## config.mk

```make
export PLATFORM = ihp-sg13g2
export DESIGN_NAME = approx_seq_mac
export DESIGN_NICKNAME = d
export VERILOG_FILES = /design/src/rtl/approx_seq_mac_pkg.sv /design/src/rtl/approx_seq_mac_loa_adder.sv /design/src/rtl/approx_seq_mac.sv
export SDC_FILE = /design/constraint.sdc
export NUM_CORES = 1
export LEC_CHECK = 0
export ABC_CLOCK_PERIOD_IN_PS = 1950
export BUFFER_PORTS_ARGS = -buffer_cell sg13g2_buf_4
export CAP_MARGIN = 40
export CORE_ASPECT_RATIO = 1.75
export CORE_MARGIN = 20
export CORE_UTILIZATION = 42
export CTS_CLUSTER_SIZE = 7
export DETAILED_ROUTE_END_ITERATION = 7
export PLACE_DENSITY = 0.68
export SETUP_SLACK_MARGIN = 0.5
export SYNTH_ARGS = -nofsm -noshare
export SYNTH_HDL_FRONTEND = slang
export SYNTH_SLANG_ARGS = --single-unit
```

## constraint.sdc

```tcl
create_clock -name clk -period 1.95 [get_ports clk]
set_input_delay 0.0975 -clock clk [delete_from_list [all_inputs] [get_ports clk]]
set_output_delay 0.0975 -clock clk [all_outputs]
set_load 0.03 [all_outputs]
```

## src/rtl/approx_seq_mac_pkg.sv

```systemverilog
// Shared FSM encodings and default sizing for the approximate arithmetic blocks.
package approx_seq_mac_pkg;

  localparam int DEF_WIDTH       = 8;
  localparam int DEF_APPROX_BITS = 4;
  localparam int DEF_ACC_WIDTH   = 24;

  localparam logic [1:0] ST_IDLE = 2'd0;
  localparam logic [1:0] ST_MUL  = 2'd1;
  localparam logic [1:0] ST_ACC  = 2'd2;
  localparam logic [1:0] ST_DONE = 2'd3;

endpackage

```

## src/rtl/approx_seq_mac_loa_adder.sv

```systemverilog
// Lower-part-OR adder: K LSBs are OR-ed, the upper N-K bits add exactly with a carry guessed from bit K-1.
module loa_adder #(
  parameter int N = 16,
  parameter int K = 4
) (
  input  logic [N-1:0] x,
  input  logic [N-1:0] y,
  output logic [N-1:0] s
);

  generate
    if (K == 0) begin : g_exact
      assign s = x + y;
    end else if (K >= N) begin : g_all_or
      assign s = x | y;
    end else begin : g_loa
      logic cin;
      assign cin        = x[K-1] & y[K-1];
      assign s[K-1:0]   = x[K-1:0] | y[K-1:0];
      assign s[N-1:K]   = x[N-1:K] + y[N-1:K] + (N-K)'(cin);
    end
  endgenerate

endmodule

```

## src/rtl/approx_seq_mac.sv

```systemverilog
// Sequential shift-add multiply with approximate (LOA) additions, folded into a running accumulator.
module approx_seq_mac
  import approx_seq_mac_pkg::*;
#(
  parameter int WIDTH       = DEF_WIDTH,
  parameter int APPROX_BITS = DEF_APPROX_BITS,
  parameter int ACC_WIDTH   = DEF_ACC_WIDTH
) (
  input  logic                 clk,
  input  logic                 rst,
  input  logic                 in_valid,
  output logic                 in_ready,
  input  logic [WIDTH-1:0]     a,
  input  logic [WIDTH-1:0]     b,
  input  logic                 clear,
  output logic                 out_valid,
  input  logic                 out_ready,
  output logic [ACC_WIDTH-1:0] acc_out,
  output logic                 busy
);

  localparam int PW = 2 * WIDTH;
  localparam int CW = (WIDTH > 1) ? $clog2(WIDTH) : 1;

  logic [1:0]           state_q, state_d;
  logic [WIDTH-1:0]     a_q, a_d;
  logic [WIDTH-1:0]     b_q, b_d;
  logic [PW-1:0]        prod_q, prod_d;
  logic [ACC_WIDTH-1:0] acc_q, acc_d;
  logic [CW-1:0]        cnt_q, cnt_d;

  logic [PW-1:0]        partial;
  logic [PW-1:0]        mul_sum;
  logic [ACC_WIDTH-1:0] acc_sum;

  assign partial = {{WIDTH{1'b0}}, a_q} << cnt_q;

  loa_adder #(.N(PW), .K(APPROX_BITS)) u_mul_add (
    .x (prod_q),
    .y (partial),
    .s (mul_sum)
  );

  loa_adder #(.N(ACC_WIDTH), .K(APPROX_BITS)) u_acc_add (
    .x (acc_q),
    .y (ACC_WIDTH'(prod_q)),
    .s (acc_sum)
  );

  always_comb begin
    state_d = state_q;
    a_d     = a_q;
    b_d     = b_q;
    prod_d  = prod_q;
    acc_d   = acc_q;
    cnt_d   = cnt_q;
    case (state_q)
      ST_IDLE: begin
        // clear and a new operand pair may land together; the product then adds onto zero
        if (clear) acc_d = '0;
        if (in_valid) begin
          a_d     = a;
          b_d     = b;
          prod_d  = '0;
          cnt_d   = '0;
          state_d = ST_MUL;
        end
      end
      ST_MUL: begin
        if (b_q[cnt_q]) prod_d = mul_sum;
        cnt_d = cnt_q + 1'b1;
        if (cnt_q == CW'(WIDTH - 1)) state_d = ST_ACC;
      end
      ST_ACC: begin
        acc_d   = acc_sum;
        state_d = ST_DONE;
      end
      default: begin
        if (out_ready) state_d = ST_IDLE;
      end
    endcase
  end

  always_ff @(posedge clk or posedge rst) begin
    if (rst) begin
      state_q <= ST_IDLE;
      a_q     <= '0;
      b_q     <= '0;
      prod_q  <= '0;
      acc_q   <= '0;
      cnt_q   <= '0;
    end else begin
      state_q <= state_d;
      a_q     <= a_d;
      b_q     <= b_d;
      prod_q  <= prod_d;
      acc_q   <= acc_d;
      cnt_q   <= cnt_d;
    end
  end

  assign in_ready  = (state_q == ST_IDLE) && !rst;
  assign out_valid = (state_q == ST_DONE);
  assign busy      = (state_q != ST_IDLE);
  assign acc_out   = acc_q;

endmodule

```

==> qor.txt, run 1 <==
Outcome = complete, but fails checks
Failing checks = max-fanout violations, negative setup slack
Hold Crit Class = in -> reg
Critical Path Max Stage Delay = 230 ps
Die X = 145 um
Initial core utilization = 0.427
Setup Crit Path Kind = reg -> reg
Clock latency on the worst-skew pair = 300 ps
Clk sinks = 61
Pre-CTS setup slack = -73.8 ps
Leak Pwr = 0.594 uW
Final setup TNS = -321 ps
Area of placed instances = 9110 sq um
Initial antenna violation count = 0
H-tree Lvls = 4
GP Congestion = 0.495
First-pass GRT wire length = 28.7 mm
RSZ-0062 raised after global routing = true
Vias per inst = 6.29
Netlist cell types = 40
# fillers = 1036
Fin. max-slew vios = 0
Final ANT Viol Nets = 0
Average routed wire per standard cell = 24.7 um
Tmin final = 2000 ps
Setup violators final = 8
Antenna diode count = 0
Syn Inst Count = 549
Remaining Overflow, GRT = 0
Synthesized Nets = 570
Top delay family on crit path = compound AO/OA/AOI/OAI gates
Area grow syn2layout = 33.7%
DR WL Metal4 = 1.97 mm
Clk_skew = 12.3 ps
Clock Path Buffers = 2
Die area = 32600 sq um
Slew HR = 0.813
Vias = 4678
Cell Pwr Density = 791 nW/um^2
Max-fanout violation count = 1
Design area = 10900 sq um
CP cell instances = nand2_2, o21ai_1, buf_2, a21oi_2, o21ai_1, a22oi_1, buf_1, nor3_2, a221oi_1, buf_2, buf_1, nor2_2, buf_2, and2_1, o21ai_1, a21o_1
Top post-synthesis cells by area = dfrbpq_1 37%, mux2_1 7.1%, o21ai_1 6.2%
Overall routing resource usage = 0.0770
Synthesized area = 8150 sq um
Most frequent cells in the layout = 110 x buf_1, 56 x o21ai_1, 54 x dfrbpq_1
Mean post-synth cell area = 14.8 sq um
Hpwl dp = 13.5 mm
Post-synthesis sequential area ratio = 0.367
Port-buffer cells = 47
Max stage delay cell, worst path = dfrbpq_1
CORE AREA = 19100 sq um
Peak Freq = 499 MHz
Worst path bufs/invs = 5
WP data required = 2130 ps
WP data arrival = 2190 ps
Clock-pin slew on the worst setup and hold paths = 30 ps
Share of layout cells above drive strength 1 = 0.224
# nets final = 764
Final setup margin = -54.4 ps
Placement row count = 48
Tcrit/Tclk final = 1.03
DR DRC count = 0
Worst slew pin tran = 469 ps
Commonest non-fill, non-tap cell in the layout = buf_1
CTS tree = done
Startpoint Class = register
Area share of the largest cell type after synthesis = 0.367
CTS buffer count = 17
#FFs+latches synth = 61
Die Ht = 224 um
Worst vdd ir = 8.38 mV
WL Metal2 = 10.5 mm
Largest net degree at the start of global routing = 17
Yosys warns = 1
Final Hold Fails = 0
DR pass1 iterations = 5
# IOs = 48
Vias in the first global route = 4396
CTS root buffer = buf_8
Starting DRT DRC Count = 374
Largest fanout on the critical path = 4
Dominant cell type by area after synthesis = dfrbpq_1
Tap cells = 0
Max Cap Viol = 0
Critical path endpoint category = register
Final WL = 18.3 mm
DR WL Metal3 = 5.87 mm
-- layer usage --
metal,share of wire,track usage,vias to the layer above
Metal5,0,0,-
Metal1,-,-,2380
Metal2,0.57,0.233,2044
Metal4,0.11,0.00701,2
Metal3,0.32,0.0877,252
-- timing repair --
action / 4_1_cts / 5_1_grt
endpoints found under the hold margin: 15 / 0
resized for setup: 28 / 48
setup buffers: 50 / 12
hold buffers: 15 / 0
pin swaps: 31 / 47
endpoints found under the setup margin: 30 / 30
cloned: 0 / 0
-- worst paths after layout --
kind                                             from  slack (ps)                       to  cells after the start
max in group asynchronous                         rst        1210   acc_out[8]$_DFFE_PP0P_                      4
worst min-delay path                             a[0]          10       a_q[0]$_DFFE_PP0P_                      2
worst max-delay path            prod_q[3]$_DFFE_PP0P_         -50  acc_out[17]$_DFFE_PP0P_                     16
min in group asynchronous                         rst         140   acc_out[3]$_DFFE_PP0P_                      2
worst max register to register  prod_q[3]$_DFFE_PP0P_         -50  acc_out[17]$_DFFE_PP0P_                     16
worst min register to register  prod_q[2]$_DFFE_PP0P_         300    prod_q[2]$_DFFE_PP0P_                      2
-- synth_stat cells, drive strengths merged --
cell	n
mux4	8
xor2	3
and3	8
o21ai	56
a21o	17
nor2	56
nor2b	9
xnor2	15
or3	5
nand3b	6
nand2b	8
a21oi	49
nor4	5
nor3	19
a22oi	15
and2	21
nand4	7
or2	7
a221oi	6
buf	35
inv	32
or4	2
nand2	48
nand3	18
mux2	33
dfrbpq	61
-- cell families after synthesis --
group	synth area share
compound gates	0.175
xor+xnor	0.0321
buf+inv	0.0755
flops	0.367
mux	0.111
simple gates	0.240
-- state kept, by name, summed over array words and instances (netlist names) --
register	flops
cnt_q	3
a_q	8
prod_q	16
b_q	8
acc_out	24
state_q	2
-- final cells by class --
type / count / area (sq um) / area share
Clock buffer: 17 / 749 / 0.0688
Clock inverter: 3 / 16.3 / 0.00150
Inverter: 32 / 181 / 0.0166
Multi-Input combinational cell: 421 / 4720 / 0.433
Sequential cell: 61 / 3000 / 0.275
Timing Repair Buffer: 210 / 2230 / 0.204
-- stage by stage --
stage / hold WS (ps) / total power [uW] / utilization / cells
floorplan: 193 / 5370 / - / 549
global placement: 271 / 6190 / 0.478 / 647
detailed placement: 271 / 6320 / 0.478 / 647
CTS: 1.51 / 8350 / 0.558 / 732
global route: 3.67 / 9140 / 0.571 / 744
finish: 10.8 / 8620 / 0.571 / 744
-- power breakdown --
| part | internal (uW) | switching (uW) | total, uW |
|---|---|---|---|
| sequential | 2360 | 309 | 2670 |
| combinational | 2020 | 2240 | 4260 |
| clock | 1230 | 461 | 1690 |
| total | 5610 | 3010 | 8620 |
(Power assumes the default switching activity.)
==> run 2, diff against run 1 <==
--- a/config.mk
+++ b/config.mk
@@ -5,6 +5,7 @@
 export SDC_FILE = /design/constraint.sdc
 export NUM_CORES = 1
 export LEC_CHECK = 0
+export ABC_AREA = 1
 export ABC_CLOCK_PERIOD_IN_PS = 1950
 export BUFFER_PORTS_ARGS = -buffer_cell sg13g2_buf_4
 export CAP_MARGIN = 40
@@ -13,7 +14,7 @@
 export CORE_UTILIZATION = 42
 export CTS_CLUSTER_SIZE = 7
 export DETAILED_ROUTE_END_ITERATION = 7
-export PLACE_DENSITY = 0.68
+export PLACE_DENSITY = 0.69
 export SETUP_SLACK_MARGIN = 0.5
 export SYNTH_ARGS = -nofsm -noshare
 export SYNTH_HDL_FRONTEND = slang
==> run 2 against run 1 <==
  * Final area shrank 7.5%
  * Die area down 12%
  * Non-clock buffer count increased by 31
  * Sequential power shrank 3%
  * The run still ends with max-fanout violations, negative setup slack unresolved
  * Via count is 7.1% lower
  * First-iteration DRC count decreased by 2.7%
  * Synthesized area fell by 15%
  * Combinational power down 22%
  * Sequential share of layout area rose by 2.2 points
  * Register-to-register slack got worse by 230 ps
  * Clock skew down 6.5 ps
  * Sequential cell count unchanged
==> qor.txt, run 2 <==
Outcome = complete, but fails checks
Failing checks = max-fanout violations, negative setup slack
Commonest non-fill, non-tap cell in the layout = buf_1
First-pass GRT wire length = 25.5 mm (-11%)
Leak Pwr = 0.467 uW (-21%)
Reg-to-reg setup timing slack = -290 ps (-230 ps)
Fin. max-slew vios = 0 (unchanged)
Die X = 137 um (-5.6%)
Mean post-synth cell area = 13.6 sq um (-8.7%)
Remaining Overflow, GRT = 0 (unchanged)
Largest register FFs = 24 (unchanged)
XOR/XNOR Fraction of Synth Area = 0.0167 (-0.0153)
Placement row count = 44 (-8.3%)
Worst slew pin tran = 433 ps (-35.9 ps)
Die Ht = 210 um (-6.3%)
Clk_skew = 5.84 ps (-6.45 ps)
Hold Crit Class = in -> reg
Post-synthesis sequential area ratio = 0.431 (+0.0639)
DR pass1 iterations = 5 (unchanged)
RSZ-0062 raised after global routing = true
Clock Path Buffers = 2 (unchanged)
Vias per inst = 5.73 (-8.8%)
Initial core utilization = 0.430 (+0.00302)
Largest fanout on the critical path = 2 (-2)
Area grow syn2layout = 45.3%
CTS tree = done
Main combinational cell family by area after synthesis = simple AND/OR/NAND/NOR gates
Setup Crit Path Kind = reg -> reg
Most frequent cells in the layout = 126 x buf_1, 80 x nand2_1, 64 x inv_1
GP Congestion = 0.498 (+0.75%)
Port-buffer cells = 47 (unchanged)
Share of layout cells above drive strength 1 = 0.248 (+0.0236)
Starting DRT DRC Count = 364 (-2.7%)
Simple-gate area share of the yosys netlist = 0.313 (+0.0732)
Worst vdd ir = 9.45 mV (+13%)
Die area = 28800 sq um (-12%)
DR DRC count = 0 (unchanged)
H-tree Lvls = 4 (unchanged)
Peak Freq = 447 MHz (-10%)
Clock latency on the worst-skew pair = 300 ps (about the same)
CTS root buffer = buf_8
Layout Utilization = 0.625 (+0.0539)
Dominant cell type by area after synthesis = dfrbpq_1
WP data required = 2120 ps (about the same)
# nets final = 778 (+1.8%)
Synthesized Nets = 533 (-6.5%)
Startpoint Class = register
Tap cells = 0 (unchanged)
Antenna diode count = 0 (unchanged)
Initial antenna violation count = 0 (unchanged)
Vias in the first global route = 3947 (-10%)
Prevailing post-synth register cell = dfrbpq_1
Final Hold Fails = 0 (unchanged)
Vias = 4346 (-7.1%)
#FFs+latches synth = 61 (unchanged)
WP data arrival = 2400 ps (+210 ps)
Max Cap Viol = 0 (unchanged)
# IOs = 48 (unchanged)
CORE AREA = 16100 sq um (-15%)
Netlist cell types = 33 (-18%)
Post-synthesis compound-gate area fraction = 0.124 (-0.0505)
Synthesized area = 6940 sq um (-15%)
Top post-synthesis cells by area = dfrbpq_1 43%, nand2_1 11%, o21ai_1 6.4%
Multiplexer area fraction after synthesis = 0.0340 (-0.0771)
Hpwl dp = 10.4 mm (-23%)
Yosys warns = 1 (unchanged)
Cell Pwr Density = 753 nW/um^2 (-4.8%)
Final setup margin = -286 ps (-231 ps)
Slew HR = 0.827 (+0.0143)
Critical path endpoint category = register
Tcrit/Tclk final = 1.15 (+0.119)
Synth top cells by count = 102 x nand2_1, 64 x inv_1, 61 x dfrbpq_1
Dominant cell by count in the synthesized netlist = nand2_1
Final WL = 16.7 mm (-8.7%)
Area share of the largest cell type after synthesis = 0.431 (+0.0639)
Final ANT Viol Nets = 0 (unchanged)
Setup violators final = 15 (+7)
Max-fanout violation count = 1 (unchanged)
Largest net degree at the start of global routing = 17 (unchanged)
Clk sinks = 61 (unchanged)
Hold_ws = 21.5 ps (+10.7 ps)
CTS buffer count = 17 (unchanged)
Average routed wire per standard cell = 22.1 um (-10%)
Overall routing resource usage = 0.0786 (+0.00159)
Tmin final = 2240 ps (+231 ps)
Syn Inst Count = 512 (-6.7%)
Clock-pin slew on the worst setup and hold paths = 30 ps (about the same)
[run 2: changes by cell type after synthesis, sizes merged, moves of 8 or more]
cell    previous run  this run
nand2b             8        18
a21oi             49        37
nor3              19         3
xnor2             15         2
and2              21         3
inv               32        66
nand2             48       115
a21o              17         3
nor2              56        47
mux2              33        13
a22oi             15         3
nand3             18        48
buf               35        15
mux4               8         0
[run 2: report_power, final]
| part | switching [uW] | internal (uW) |
|---|---|---|
| clock network | 459 | 1230 |
| registers | 241 | 2340 |
| logic | 1780 | 1550 |
| total | 2480 | 5120 |
[run 2: what timing repair did]
action,CTS,global route
setup endpoints to repair,28,31
hold buffers,15,1
pin swaps,21,28
setup buffers,102,34
resized for setup,34,63
endpoints found under the hold margin,15,1
[run 2: worst paths after layout]
| path | cells past startpoint | start | endpoint |
|---|---|---|---|
| worst min-delay path | 3 | out_ready | state_q[1]$_DFFE_PP0P_ |
| worst min register to register | 2 | prod_q[0]$_DFFE_PP0P_ | prod_q[0]$_DFFE_PP0P_ |
| max in group asynchronous | 4 | rst | acc_out[14]$_DFFE_PP0P_ |
| worst max register to register | 26 | prod_q[4]$_DFFE_PP0P_ | acc_out[5]$_DFFE_PP0P_ |
| worst max-delay path | 26 | prod_q[4]$_DFFE_PP0P_ | acc_out[5]$_DFFE_PP0P_ |
| min in group asynchronous | 2 | rst | b_q[3]$_DFFE_PP0P_ |
[run 2: metal layers]
metal	part of all wire	wire length, um	global-route usage
Metal5	0	0	0
Metal2	0.57	9490	0.234
Metal4	0.099	1670	0.00663
Metal3	0.33	5590	0.0935
[run 2: layout make-up]
type | instances | area [sq um]
fill | 805 | 6040
multi-input combinational | 370 | 3550
sequential | 61 | 2990
timing repair buffer | 241 | 2390
clock buffer | 17 | 749
inverter | 66 | 386
clock inverter | 3 | 16.3
[run 2: stage by stage]
stage               setup slack [ps]  power, uW  setup TNS (ps)  cell area (sq um)  instances
floorplan                       64.5       4150               0               6950        512
global placement               -3.38       4710           -3.38               7750        586
detailed placement              -130       4780            -519               7750        586
CTS                            -6.69       7090           -17.6               9630        723
global route                    -402       8010           -4590              10100        758
finish                          -286       7600           -1460              10100        758
[run 2: critical path, cell delays in order (launching register included)]
cell	delay [ps]
dfrbpq_1	190
xor2_1	130
nand3_1	130
nand2_2	70
buf_1	70
buf_1	60
buf_1	60
buf_2	70
buf_2	70
buf_2	70
buf_2	60
buf_2	60
buf_2	60
buf_2	70
buf_2	60
buf_2	70
buf_2	70
buf_2	70
buf_2	80
buf_2	80
buf_2	80
buf_2	80
buf_2	70
buf_2	70
buf_2	80
nor2_2	30
o21ai_1	80
[run 2: cells by family after synthesis]
family          after synthesis
compound gates               92
buf+inv                      81
mux                          13
simple gates                257
flops                        61
xor+xnor                      8
